--- config.mk ---
export PLATFORM = ihp-sg13g2
export DESIGN_NAME = run_seq
export DESIGN_NICKNAME = d
export VERILOG_FILES = /design/src/rtl/run_seq.sv
export SDC_FILE = /design/constraint.sdc
export NUM_CORES = 1
export LEC_CHECK = 0
export ABC_AREA = 1
export BUFFER_PORTS_ARGS = -buffer_cell sg13g2_buf_2
export CAP_MARGIN = 20
export CORE_AREA = 25 25 94 97
export DETAILED_ROUTE_END_ITERATION = 8
export DIE_AREA = 0 0 119 122
export PLACE_DENSITY = 0.77
export SLEW_MARGIN = 0
export SYNTH_ARGS = -nofsm -noshare
export SYNTH_HDL_FRONTEND = slang
export SYNTH_SLANG_ARGS = --single-unit
--- constraint.sdc ---
create_clock -name clk -period 1.92 [get_ports clk]
set_input_delay 0 -clock clk [delete_from_list [all_inputs] [get_ports clk]]
set_output_delay 0 -clock clk [all_outputs]
set_load 0.01 [all_outputs]
--- src/rtl/run_seq.sv ---
// Run sequencer: handshakes a run request, holds the core in reset RST_CYC cycles, runs it under a watchdog, then freezes it.
// Acknowledge after RST_CYC+n edges for an n-cycle run; done holds until req drops, and a new run needs req low then high.
module run_seq #(
   parameter int unsigned RST_CYC = 2,
   parameter int unsigned CW      = 16,
   parameter int unsigned MAX_CYC = 16'hFFFF
) (
   input  logic          clk,
   input  logic          reset,
   input  logic          req,
   input  logic          core_done,
   output logic          core_reset,
   output logic          core_en,
   output logic          done,
   output logic          busy,
   output logic          timeout,
   output logic [CW-1:0] cycles
);

   typedef enum logic [1:0] {
      S_IDLE = 2'd0,
      S_RST  = 2'd1,
      S_RUN  = 2'd2,
      S_DONE = 2'd3
   } state_t;

   localparam logic [3:0]    RST_LOAD = 4'(RST_CYC - 1);
   localparam logic [CW-1:0] MAX_LIM  = CW'(MAX_CYC);
   localparam logic [CW-1:0] CYC_ONE  = {{(CW-1){1'b0}}, 1'b1};

   state_t        state_q;
   state_t        state_d;
   logic [3:0]    rst_cnt_q;
   logic [CW-1:0] cycles_q;
   logic          timeout_q;
   logic [CW-1:0] cyc_inc;
   logic          wdog_hit;

   assign cyc_inc  = cycles_q + CYC_ONE;
   assign wdog_hit = (cyc_inc == MAX_LIM);

   always_ff @(posedge clk or negedge reset) begin
      if (!reset) begin
         state_q <= S_IDLE;
      end else begin
         state_q <= state_d;
      end
   end

   always_comb begin
      state_d = state_q;
      case (state_q)
         S_IDLE: if (req)               state_d = S_RST;
         S_RST:  if (rst_cnt_q == 4'd0) state_d = S_RUN;
         S_RUN:  if (core_done || wdog_hit) state_d = S_DONE;
         S_DONE: if (!req)              state_d = S_IDLE;
         default:                       state_d = S_IDLE;
      endcase
   end

   // Completion takes priority over the watchdog when both land on the same edge.
   always_ff @(posedge clk or negedge reset) begin
      if (!reset) begin
         rst_cnt_q <= 4'd0;
         cycles_q  <= '0;
         timeout_q <= 1'b0;
      end else begin
         case (state_q)
            S_IDLE: begin
               if (req) begin
                  rst_cnt_q <= RST_LOAD;
                  cycles_q  <= '0;
                  timeout_q <= 1'b0;
               end
            end
            S_RST: begin
               if (rst_cnt_q != 4'd0) rst_cnt_q <= rst_cnt_q - 4'd1;
            end
            S_RUN: begin
               cycles_q <= cyc_inc;
               if (!core_done && wdog_hit) timeout_q <= 1'b1;
            end
            default: ;
         endcase
      end
   end

   always_comb begin
      core_reset = 1'b1;
      core_en    = 1'b0;
      done       = 1'b0;
      busy       = 1'b0;
      case (state_q)
         S_IDLE: core_reset = 1'b1;
         S_RST:  busy       = 1'b1;
         S_RUN: begin
            core_reset = 1'b0;
            core_en    = 1'b1;
            busy       = 1'b1;
         end
         S_DONE: begin
            core_reset = 1'b0;
            done       = 1'b1;
         end
         default: ;
      endcase
   end

   assign cycles  = cycles_q;
   assign timeout = timeout_q;

endmodule
==> Word-level counts from Yosys, hierarchy flattened <==
Cells that the tools add are included.
{ "totals": {"romBits": 0, "mem_bits_rw": 0, "in_bits": 4, "elab_cells": 47, "n_memories": 0, "ff_bits": 23, "latchBits": 0} }
{ "classes": {"eq_ne": 10, "mux": 17, "magnitude_cmp": 0, "n_shift": 0, "add_sub_neg": 2, "n_div": 0, "reduce_logical": 14, "n_bitwise": 0, "multipliers": 0} }
{ "ops": {"columns": ["operator", "count"], "rows": [
  ["one-hot mux 16 bit (2 select lines)", 1],
  ["adder 16 x 1 -> 16 bit (second input constant)", 1],
  ["equality test 16 bit (second input constant)", 1],
  ["2-to-1 mux 16 bit", 1],
  ["inequality test 2 bit (second input constant)", 6],
  ["2-to-1 mux 2 bit", 4],
  ["2-to-1 mux 4 bit", 2],
  ["one-hot mux 2 bit (4 select lines)", 1],
  ["one-hot mux 4 bit (2 select lines)", 1],
  ["2-to-1 mux 1 bit", 6],
  ["AND reduction 3 bit", 2],
  ["equality test 2 bit (second input constant)", 2],
  ["logical NOT 4 bit", 1],
  ["AND reduction 4 bit", 1],
  ["nonzero test 2 bit", 2],
  ["nonzero test 4 bit", 1],
  ["OR reduction 2 bit", 2],
  ["subtractor 4 x 1 -> 4 bit (second input constant)", 1],
  ["equality test 2 x 1 -> 1 bit (second input constant)", 1],
  ["logical NOT 2 bit", 1],
  ["one-hot mux 1 bit (2 select lines)", 1],
  ["AND reduction 2 bit", 1],
  ["logical AND 1 bit", 1],
  ["logical NOT 1 bit", 1],
  ["logical OR 1 bit", 1]
]} }

==> Logic depth before layout (Yosys ltp) <==
Gate-level depths: netlist (run 1).
{ "logic_depth": {"depth_word": 5, "mapped_depth": 15, "depth_no_buf": 15} }

==> Least setup slack after synthesis (run 1) <==
Ideal clock, no wire load.
{ "synth_path": {"path_type": "reg-to-reg", "from": "reg cycles_q[0], in the netlist cycles[0]", "to": "reg state_q[1]", "setup_time_ns": 0.120, "path_buffers": 0, "required_ns": 1.800, "arrival_ns": 1.425, "stages_incl_launch_ff": 14, "synth_period_minus_slack_ns": 1.544, "path_slack_ns": 0.376, "cell_sequence": "dfrbpq_1 -> nand2_2 -> nor2_2 -> nand4_1 -> nor3_2 -> nand4_1 -> nor3_2 -> nand3_1 -> nand2_2 -> nand2_2 -> nand2_2 -> nand2_2 -> nand2_1 -> nand2_1"} }
{ "synth_between": {"elab_chain_len": 5} }
{ "synth_rtl": {"columns": ["element", "line", "text"], "rows": [
  ["start, declared", "34", "logic [CW-1:0] cycles_q;"],
  ["start signal, assigned", "80", "cycles_q <= cyc_inc;"],
  ["adder 16 x 1 -> 16 bit", "39", "assign cyc_inc = cycles_q + CYC_ONE;"],
  ["equality test 16 bit", "40", "assign wdog_hit = (cyc_inc == MAX_LIM);"],
  ["logical OR 1 bit", "55", "S_RUN: if (core_done || wdog_hit) state_d = S_DONE;"],
  ["inequality test 2 bit (no line)", null, null],
  ["AND reduction 4 bit (no line)", null, null],
  ["end signal, assigned", "46", "state_q <= state_d;"],
  ["end, declared", "31", "state_t state_q;"]
]} }
No other way between the ends.
A chain may end at the register's enable or synchronous reset.

==> Worst setup path after layout (run 1) <==
Ends and elaborated chain as after synthesis.

==> results of run 1 <==
flip-flops by register name (all words and copies together) (netlist names):
name	flops
state_q	2
rst_cnt_q	4
cycles	16
timeout	1
metal layers:
metal	wire length [µm]	vias up	part of all wire, %	track usage (%)
Metal5	0	-	0	0
Metal2	2338	539	52	12.00
Metal4	179	0	4.0	0
Metal1	-	607	-	-
Metal3	1951	32	44	6.885
kinds of logic (layout without fill, tap and decap cells):
group / count (synthesis) / after routing / synth area share (%)
AND/OR/NAND/NOR: 80 / 80 / 31.14
flip-flops: 23 / 23 / 49.84
buffers and inverters: 26 / 65 / 6.421
XOR/XNOR: 3 / 3 / 1.926
AO/OA/AOI/OAI: 26 / 26 / 10.67
layout make-up:
class / count / share of cell area, %
sequential: 23 / 43.31
multi-input combinational: 109 / 37.95
timing repair buffer: 35 / 11.77
inverter: 24 / 5.014
clock buffer: 5 / 1.741
clock inverter: 1 / 0.2089
through the flow:
stage / std cells / worst slack (ns) / utilization [%] / hold slack [ns]
floorplan: 158 / 0.3757 / - / 0.09701
global placement: 186 / 0.2945 / 54.07 / 0.2103
detailed placement: 186 / 0.1908 / 54.07 / 0.2114
CTS: 193 / 0.1623 / 55.52 / 0.01670
global route: 197 / -0.004603 / 56.18 / 0.01592
finish: 197 / 0.1774 / 56.18 / 0.02484
worst paths after layout:
path / startpoint / end / slack (ns) / cells after the start
setup / recovery: cycles[0] / state_q[1] / 0.18 / 15
min in group asynchronous: reset / state_q[0] / 0.36 / 2
setup reg to reg: cycles[0] / state_q[1] / 0.18 / 15
hold reg to reg: rst_cnt_q[1] / rst_cnt_q[1] / 0.31 / 2
max in group asynchronous: reset / cycles[4] / 1.08 / 4
hold / removal: core_done / timeout / 0.02 / 4
timing repair:
action,4_1_cts,5_1_grt
endpoints found under the hold margin,3,0
setup buffers,0,4
resized for setup,0,1
hold buffers,1,0
setup endpoints to repair,0,2
power by group through the flow:
stage	Sequential, mW	Combinational [mW]	Clock, mW
floorplan	0.794	0.210	0
global placement	0.796	0.326	0
detailed placement	0.800	0.337	0
CTS	0.788	0.339	0.155
global route	0.798	0.382	0.175
finish	0.790	0.334	0.148
placed cells by master, fill, tap and decap left out:
cell type,instances
nor2_1,10
buf_2,29
nor2b_1,2
dfrbpq_2,1
dlygate4sd3_1,1
a21oi_1,4
a22oi_1,1
nor3_2,2
buf_1,10
nand2_1,31
nand3_1,15
nand4_1,5
nand3b_1,3
nor3_1,1
dfrbpq_1,22
a21o_1,1
o21ai_1,20
nand2b_1,1
nor2_2,3
inv_1,25
nand2_2,7
xnor2_1,3
worst reg2reg max path, delay by kind of cell, from the launching register on:
kind / cells / stage delay (ns)
flops: 1 / 0.24
simple gates: 15 / 1.38
==> out/metrics.yaml, run 1 <==
outcome:
  outcome: "finished, final reports clean"
final_layout:
  area_delta_synth_final_pct: 15.25
  multi_input_area_um2: 988.8
  regArea_mm2: 0.001129
  diodes: 0
  fin_area_mm2: 0.002605
  final_layout_size_suffix_gt1_share_pct: 21.32
  fillers: 275
  nets: 202
worst_setup_path:
  cp_max_fo: 7
  critPathMaxStageDelay_ns: 0.24
  cp_slowest_cell: "dfrbpq_2"
  path_class: "reg -> reg"
  crit_family: "simple AND/OR/NAND/NOR gates"
  critPathBufInv: 0
  start_kind: "flip-flop"
  crit_chain: "nand2_2 > nor2_2 > nand4_1 > nor3_2 > nand3_1 > nor2_2 > nand2_2 > nand2_1 > nand2_1 > nor2_2 > nand2_2 > nand2_2 > nand2_2 > nand2_1 > nand2_1"
  crit_top_cell: "nand2_2"
  worstPathRequired_ns: 2.01
  critical_path_arrival_ns: 1.83
  crit_path_end_kind: "flip-flop"
sta:
  period_share_pct: 90.76
  max_freq_ghz: 0.5739
  relSlewSlack_pct: 87.40
  timing.setup.tns_ns: 0
  hold_viol_final: 0
  clock_skew_ns: 0.007203
  drv_fanout: 0
  slew_violations: 0
  worstMarginPinSlew_ns: 0.3160
  fin_crit_ns: 1.743
  finalSetupViolCount: 0
synth:
  synth_area_mm2: 0.002261
  seq_area_frac_synth_pct: 49.84
  synth_seq_cells: 23
  synth_area_leaders: "dfrbpq_1 (50%), nand2_1 (10%), o21ai_1 (8.0%), nand3_1 (6.0%), inv_1 (5.8%)"
  synth.most_common_cell: "nand2_1"
  synth_top_area_cell: "dfrbpq_1"
  synthFlopType: "dfrbpq_1"
  synth_common_cells: "nand2_1 (31), inv_1 (24), dfrbpq_1 (23)"
  synthesis.nets: 162
  postSynthCellCount: 158
  synth.avg_cell_area_um2: 14.31
  yosysWarnings: 1
  synth.distinct_cells: 19
  synth.top_cell.area_share_pct: 49.84
route:
  ant_nets: 0
  post-route-drc-count: 0
  wl_mm: 4.469
  viasPerCell: 5.980
  drt-initial-drc-count: 58
  avgRoutedWirePerCell_um: 22.69
  vias: 1178
  first_pass_iters: 4
global_routing:
  first_global_vias: 1159
  antenna_found_initial: 0
  grt_overflow_total: 0
  grt_max_degree: 9
  grt_usage_pct: 4.548
  grt_pass1_wl_mm: 7.192
power:
  switchingPower_mw: 0.3619
  powerDensity_mw_per_mm2: 488.3
  power_mw: 1.272
  p_clk_share_pct: 11.6
  p_seq_share_pct: 62.1
  p_comb_share_pct: 26.3
  netSwitchingFraction_pct: 28.45
  ir_worst_vdd_uv: 4341
  intPower_mw: 0.9102
  leakage_nw: 135.7
clocking:
  cts.sinks: 23
  cts_buffers: 5
  htreeDepth: 2
  cts-root-buf: "buf_2"
  clkTransAtPathRegs_ns: 0.07
  clkLatencyLatePin_ns: 0.20
  clockBufferDepth: 2
  cts_tree: "built"
run:
  drv_cap: 0
placement:
  detailed_place_hpwl_mm: 3.523
  portBuffers: 24
  place_congestion: 0.5157
  placedInstanceArea_mm2: 0.002508
floorplanning:
  row_count: 18
  die_x_um: 119
  dieArea_mm2: 0.01452
  start_util_pct: 48.75
  nWellTaps: 0
  core_mm2: 0.004638
  die-height_um: 122
  boundaryPins: 25
worst_hold_path:
  hp-class: "in -> reg"
No activity file was read; power rests on OpenSTA's default activity.
==> run 2, diff against run 1 <==
- CTS_BUF_LIST: default -> sg13g2_buf_8
==> run 2 against run 1 <==
Clock power grew 110%; clock skew shrank 0.0062 ns; utilization grew 1.2 points; first-iteration DRC count shrank 19%; sequential share of layout area shrank 0.92 points; flip-flop and latch count is the same; routed wire length grew 0.13%; die area is the same; sequential power grew 0.9%; non-clock buffer count shrank 1; setup slack gained 0.0076 ns; register-to-register slack is essentially flat; highest routed layer unchanged.
==> out/metrics.yaml, run 2 (synthesis results as in run 1) <==
global_routing:
  grt_max_degree: 9
  grt_usage_pct: 4.570
  first_global_vias: 1149
  antenna_found_initial: 0
  grt_overflow_total: 0
  grt_pass1_wl_mm: 7.200
route:
  post-route-drc-count: 0
  first_pass_iters: 4
  vias: 1170
  drt-initial-drc-count: 47
  wl_mm: 4.475
  viasPerCell: 5.969
  avgRoutedWirePerCell_um: 22.83
  ant_nets: 0
power:
  ir_worst_vdd_uv: 2644
  power_mw: 1.439
  leakage_nw: 135.1
  powerDensity_mw_per_mm2: 540.6
placement:
  place_congestion: 0.5157
  post-place-ws_ns: 0.1908
  detailed_place_hpwl_mm: 3.523
  portBuffers: 24
  dpl.cell_count: 186
  placedInstanceArea_mm2: 0.002508
worst_setup_path:
  rrSetupSlack_ns: 0.19
  crit_path_end_kind: "flip-flop"
  path_class: "reg -> reg"
  cp-endpoint: "state_q[1]"
  rr_worst_depth: 15
  rr_endpoint: "state_q[1]"
  r2r_start: "cycles[0]"
  crit_start: "cycles[0]"
  start_kind: "flip-flop"
  critical_path_arrival_ns: 1.76
  worstPathRequired_ns: 1.95
  cp_max_fo: 7
floorplanning:
  dieArea_mm2: 0.01452
  core_mm2: 0.004638
  start_util_pct: 48.75
  nWellTaps: 0
  row_count: 18
  die-height_um: 122
  die_x_um: 119
  boundaryPins: 25
sta:
  hold_viol_final: 0
  period_share_pct: 90.36
  finalSetupViolCount: 0
  grt_setup_unrepaired: "false"
  clock_skew_ns: 0.0009794
  fin_crit_ns: 1.735
  fin_hold_ws_ns: 0.06127
  slew_violations: 0
  timing.setup.tns_ns: 0
  fin_ws_ns: 0.1850
  max_freq_ghz: 0.5764
  worstMarginPinSlew_ns: 0.3160
  drv_fanout: 0
  relSlewSlack_pct: 87.40
final_layout:
  nets: 201
  diodes: 0
  fin_util_pct: 57.39
  fin_area_mm2: 0.002662
  final_cell_mix: "nand2_1 (31), inv_1 (25), buf_2 (24)"
  final_common_cell: "nand2_1"
  final_layout_size_suffix_gt1_share_pct: 21.43
  finalNonFillerCells: 196
  area_delta_synth_final_pct: 17.74
  largest_register_ff_count: 16
clocking:
  cts-root-buf: "buf_8"
  cts_buffers: 5
  clkTransAtPathRegs_ns: 0.03
  cts.sinks: 23
  clkLatencyLatePin_ns: 0.14
  htreeDepth: 2
  cts_tree: "built"
  clockBufferDepth: 2
outcome:
  outcome: "finished, final reports clean"
worst_hold_path:
  hp-class: "in -> async"
run:
  drv_cap: 0
[run 2: per-layer routing]
layer	up-vias	track usage (%)	wire length, µm
Metal5	-	0	0
Metal4	0	0	110
Metal3	23	6.885	1956
Metal2	538	12.10	2407
Metal1	609	-	-
[run 2: layout make-up]
type                            count  area [µm²]
Sequential cell                    23        1129
Multi-Input combinational cell    109       988.8
Timing Repair Buffer               34       290.3
Clock buffer                        5       117.9
Fill cell                         269        1976
Inverter                           24       130.6
Clock inverter                      1       5.443
[run 2: worst min path at each step]
stage | slack, ns | endpoint | cells past startpoint | start
after CTS | 0.06 | cycles[11] | 1 | reset
final | 0.06 | state_q[0] | 1 | reset
after detailed placement | 0.21 | cycles[11] | 1 | reset
after global placement | 0.21 | cycles[11] | 1 | reset
after floorplan | 0.1 | cycles[0] | 0 | reset
after global routing | 0.06 | cycles[11] | 1 | reset
[run 2: timing repair]
item                                    4_1_cts  5_1_grt
hold endpoints to repair                      0        0
endpoints found under the setup margin        0        2
hold buffers                                  0        0
setup buffers                                 0        4
gates resized for setup                       0        1
[run 2: where the power goes]
part           total, mW  internal (mW)  switching [mW]
Clock              0.307          0.193           0.113
Sequential         0.797          0.748          0.0488
Combinational      0.335          0.114           0.221
Total               1.44           1.06           0.383
[run 2: worst max-delay path, cell delays in order, from the launching register on]
cell	delay [ns]
dfrbpq_2	0.22
nand2_2	0.08
nor2_2	0.09
nand4_1	0.19
nor3_2	0.20
nand3_1	0.19
nor2_2	0.10
nand2_2	0.07
nand2_1	0.05
nand2_1	0.10
nor2_2	0.09
nand2_2	0.06
nand2_2	0.04
nand2_2	0.05
nand2_1	0.04
nand2_1	0.04
==> run 3, diff against run 2 <==
- CORE_AREA: 25 25 94 97 -> 20 20 86 95
- DIE_AREA: 0 0 119 122 -> 0 0 106 115
==> run 3 against run 2 <==
Clock power is essentially flat; flip-flop and latch count unchanged; via count decreased by 0.85%; final area down 1.4%; sequential power fell by 0.5%.
==> out/metrics.yaml, run 3 (synthesis results as in run 1) <==
outcome:
  outcome: "finished, final reports clean"
floorplanning:
  die_x_um: 106
  core_mm2: 0.004723
  die-height_um: 115
  dieArea_mm2: 0.01219
  nWellTaps: 0
  start_util_pct: 47.87
  row_count: 19
  boundaryPins: 25
final_layout:
  regArea_mm2: 0.001127
  multi_input_area_um2: 988.8
  area_delta_synth_final_pct: 16.05
  final_layout_size_suffix_gt1_share_pct: 21.47
  largest_register_ff_count: 16
  nets: 196
  diodes: 0
  final_cell_mix: "nand2_1 (31), inv_1 (25), buf_2 (24)"
  final_common_cell: "nand2_1"
  fillers: 258
worst_setup_path:
  rr_endpoint: "state_q[1]"
  path_class: "reg -> reg"
  r2r_start: "cycles[0]"
  start_kind: "flip-flop"
  rr_worst_depth: 14
  rrSetupSlack_ns: 0.17
  worstPathRequired_ns: 1.94
  critical_path_arrival_ns: 1.77
  cp-endpoint: "state_q[1]"
  cp_max_fo: 7
  crit_path_end_kind: "flip-flop"
  crit_start: "cycles[0]"
clocking:
  cts_resized: 0
  ctsHoldBuffers: 0
  clkTransAtPathRegs_ns: 0.03
  cts.sinks: 23
  htreeDepth: 2
  cts_tree: "built"
  cts_setup_buffers: 0
  clkLatencyLatePin_ns: 0.14
  cts_buffers: 5
  clockBufferDepth: 2
  cts-root-buf: "buf_8"
sta:
  drv_fanout: 0
  worstMarginPinSlew_ns: 0.3013
  grt_setup_unrepaired: "false"
  slew_violations: 0
  fin_crit_ns: 1.749
  relSlewSlack_pct: 87.98
  max_freq_ghz: 0.5716
  period_share_pct: 91.11
  timing.setup.tns_ns: 0
  finalSetupViolCount: 0
  fin_ws_ns: 0.1706
  hold_viol_final: 0
  clock_skew_ns: 0.001106
global_routing:
  grt_usage_pct: 5.049
  grt_use_metal4_pct: 0.2083
  grt_pass1_wl_mm: 6.631
  grtUsagemetal2_pct: 13.21
  grt_max_degree: 9
  busiest_layer: "Metal2"
  first_global_vias: 1106
  antenna_found_initial: 0
  grt_use_metal3_pct: 7.596
  grt_overflow_total: 0
route:
  vias: 1160
  viasPerCell: 6.073
  ant_nets: 0
  wl_mm: 4.183
  drt-initial-drc-count: 89
  post-route-drc-count: 0
  avgRoutedWirePerCell_um: 21.90
  first_pass_iters: 4
power:
  ir_worst_vdd_uv: 2824
  leakage_nw: 144.8
  powerDensity_mw_per_mm2: 545.8
worst_hold_path:
  hp-class: "in -> reg"
  min_path_cells: 4
  hp-start: "core_done"
run:
  drv_cap: 0
placement:
  portBuffers: 24
  detailed_place_hpwl_mm: 3.451
  post-place-ws_ns: 0.1831
  place_congestion: 0.4946
-- run 3: per-layer routing --
metal / vias up / wire length, µm
Metal1: 601 / -
Metal2: 518 / 2199
Metal3: 41 / 1795
Metal4: 0 / 189
Metal5: - / 0
-- run 3: critical path, stage by stage, from the launching register on --
cell      delay [ns]
dfrbpq_1        0.24
nand2_2         0.10
nor2_2          0.09
nand4_1         0.20
nor3_2          0.19
nand4_1         0.26
nor3_2          0.13
inv_1           0.08
nand2_1         0.07
nor2_2          0.05
nand2_2         0.04
nand2_2         0.06
nand2_2         0.04
nand2_1         0.05
nand2_1         0.04
-- run 3: through the flow --
step	util [%]	total power [mW]	std cells	hold WS [ns]	area (µm²)
after floorplan	-	1.005	158	0.09701	2261
after global placement	52.94	1.116	185	0.2356	2500
after detailed placement	52.94	1.136	185	0.2379	2500
after CTS	55.55	1.444	191	0.09282	2624
after global routing	55.55	1.502	191	0.1212	2624
final	55.55	1.432	191	0.09533	2624
-- run 3: worst min path at each step --
stage           endpoint  slack (ns)
2_1_floorplan  cycles[0]         0.1
3_3_place_gp     timeout        0.24
3_5_place_dp     timeout        0.24
4_1_cts          timeout        0.09
5_1_grt          timeout        0.12
6_report         timeout         0.1
-- run 3: final cells by class --
| class | count | share of cell area [%] |
|---|---|---|
| Sequential cell | 23 | 42.95 |
| Multi-Input combinational cell | 109 | 37.69 |
| Timing Repair Buffer | 29 | 9.682 |
| Inverter | 24 | 4.979 |
| Clock buffer | 5 | 4.495 |
| Clock inverter | 1 | 0.2075 |
-- run 3: where the power goes --
part	switching, mW	total [mW]	internal [mW]
Clock	0.111	0.305	0.193
Combinational	0.220	0.334	0.114
Sequential	0.0472	0.793	0.746
Total	0.379	1.43	1.05
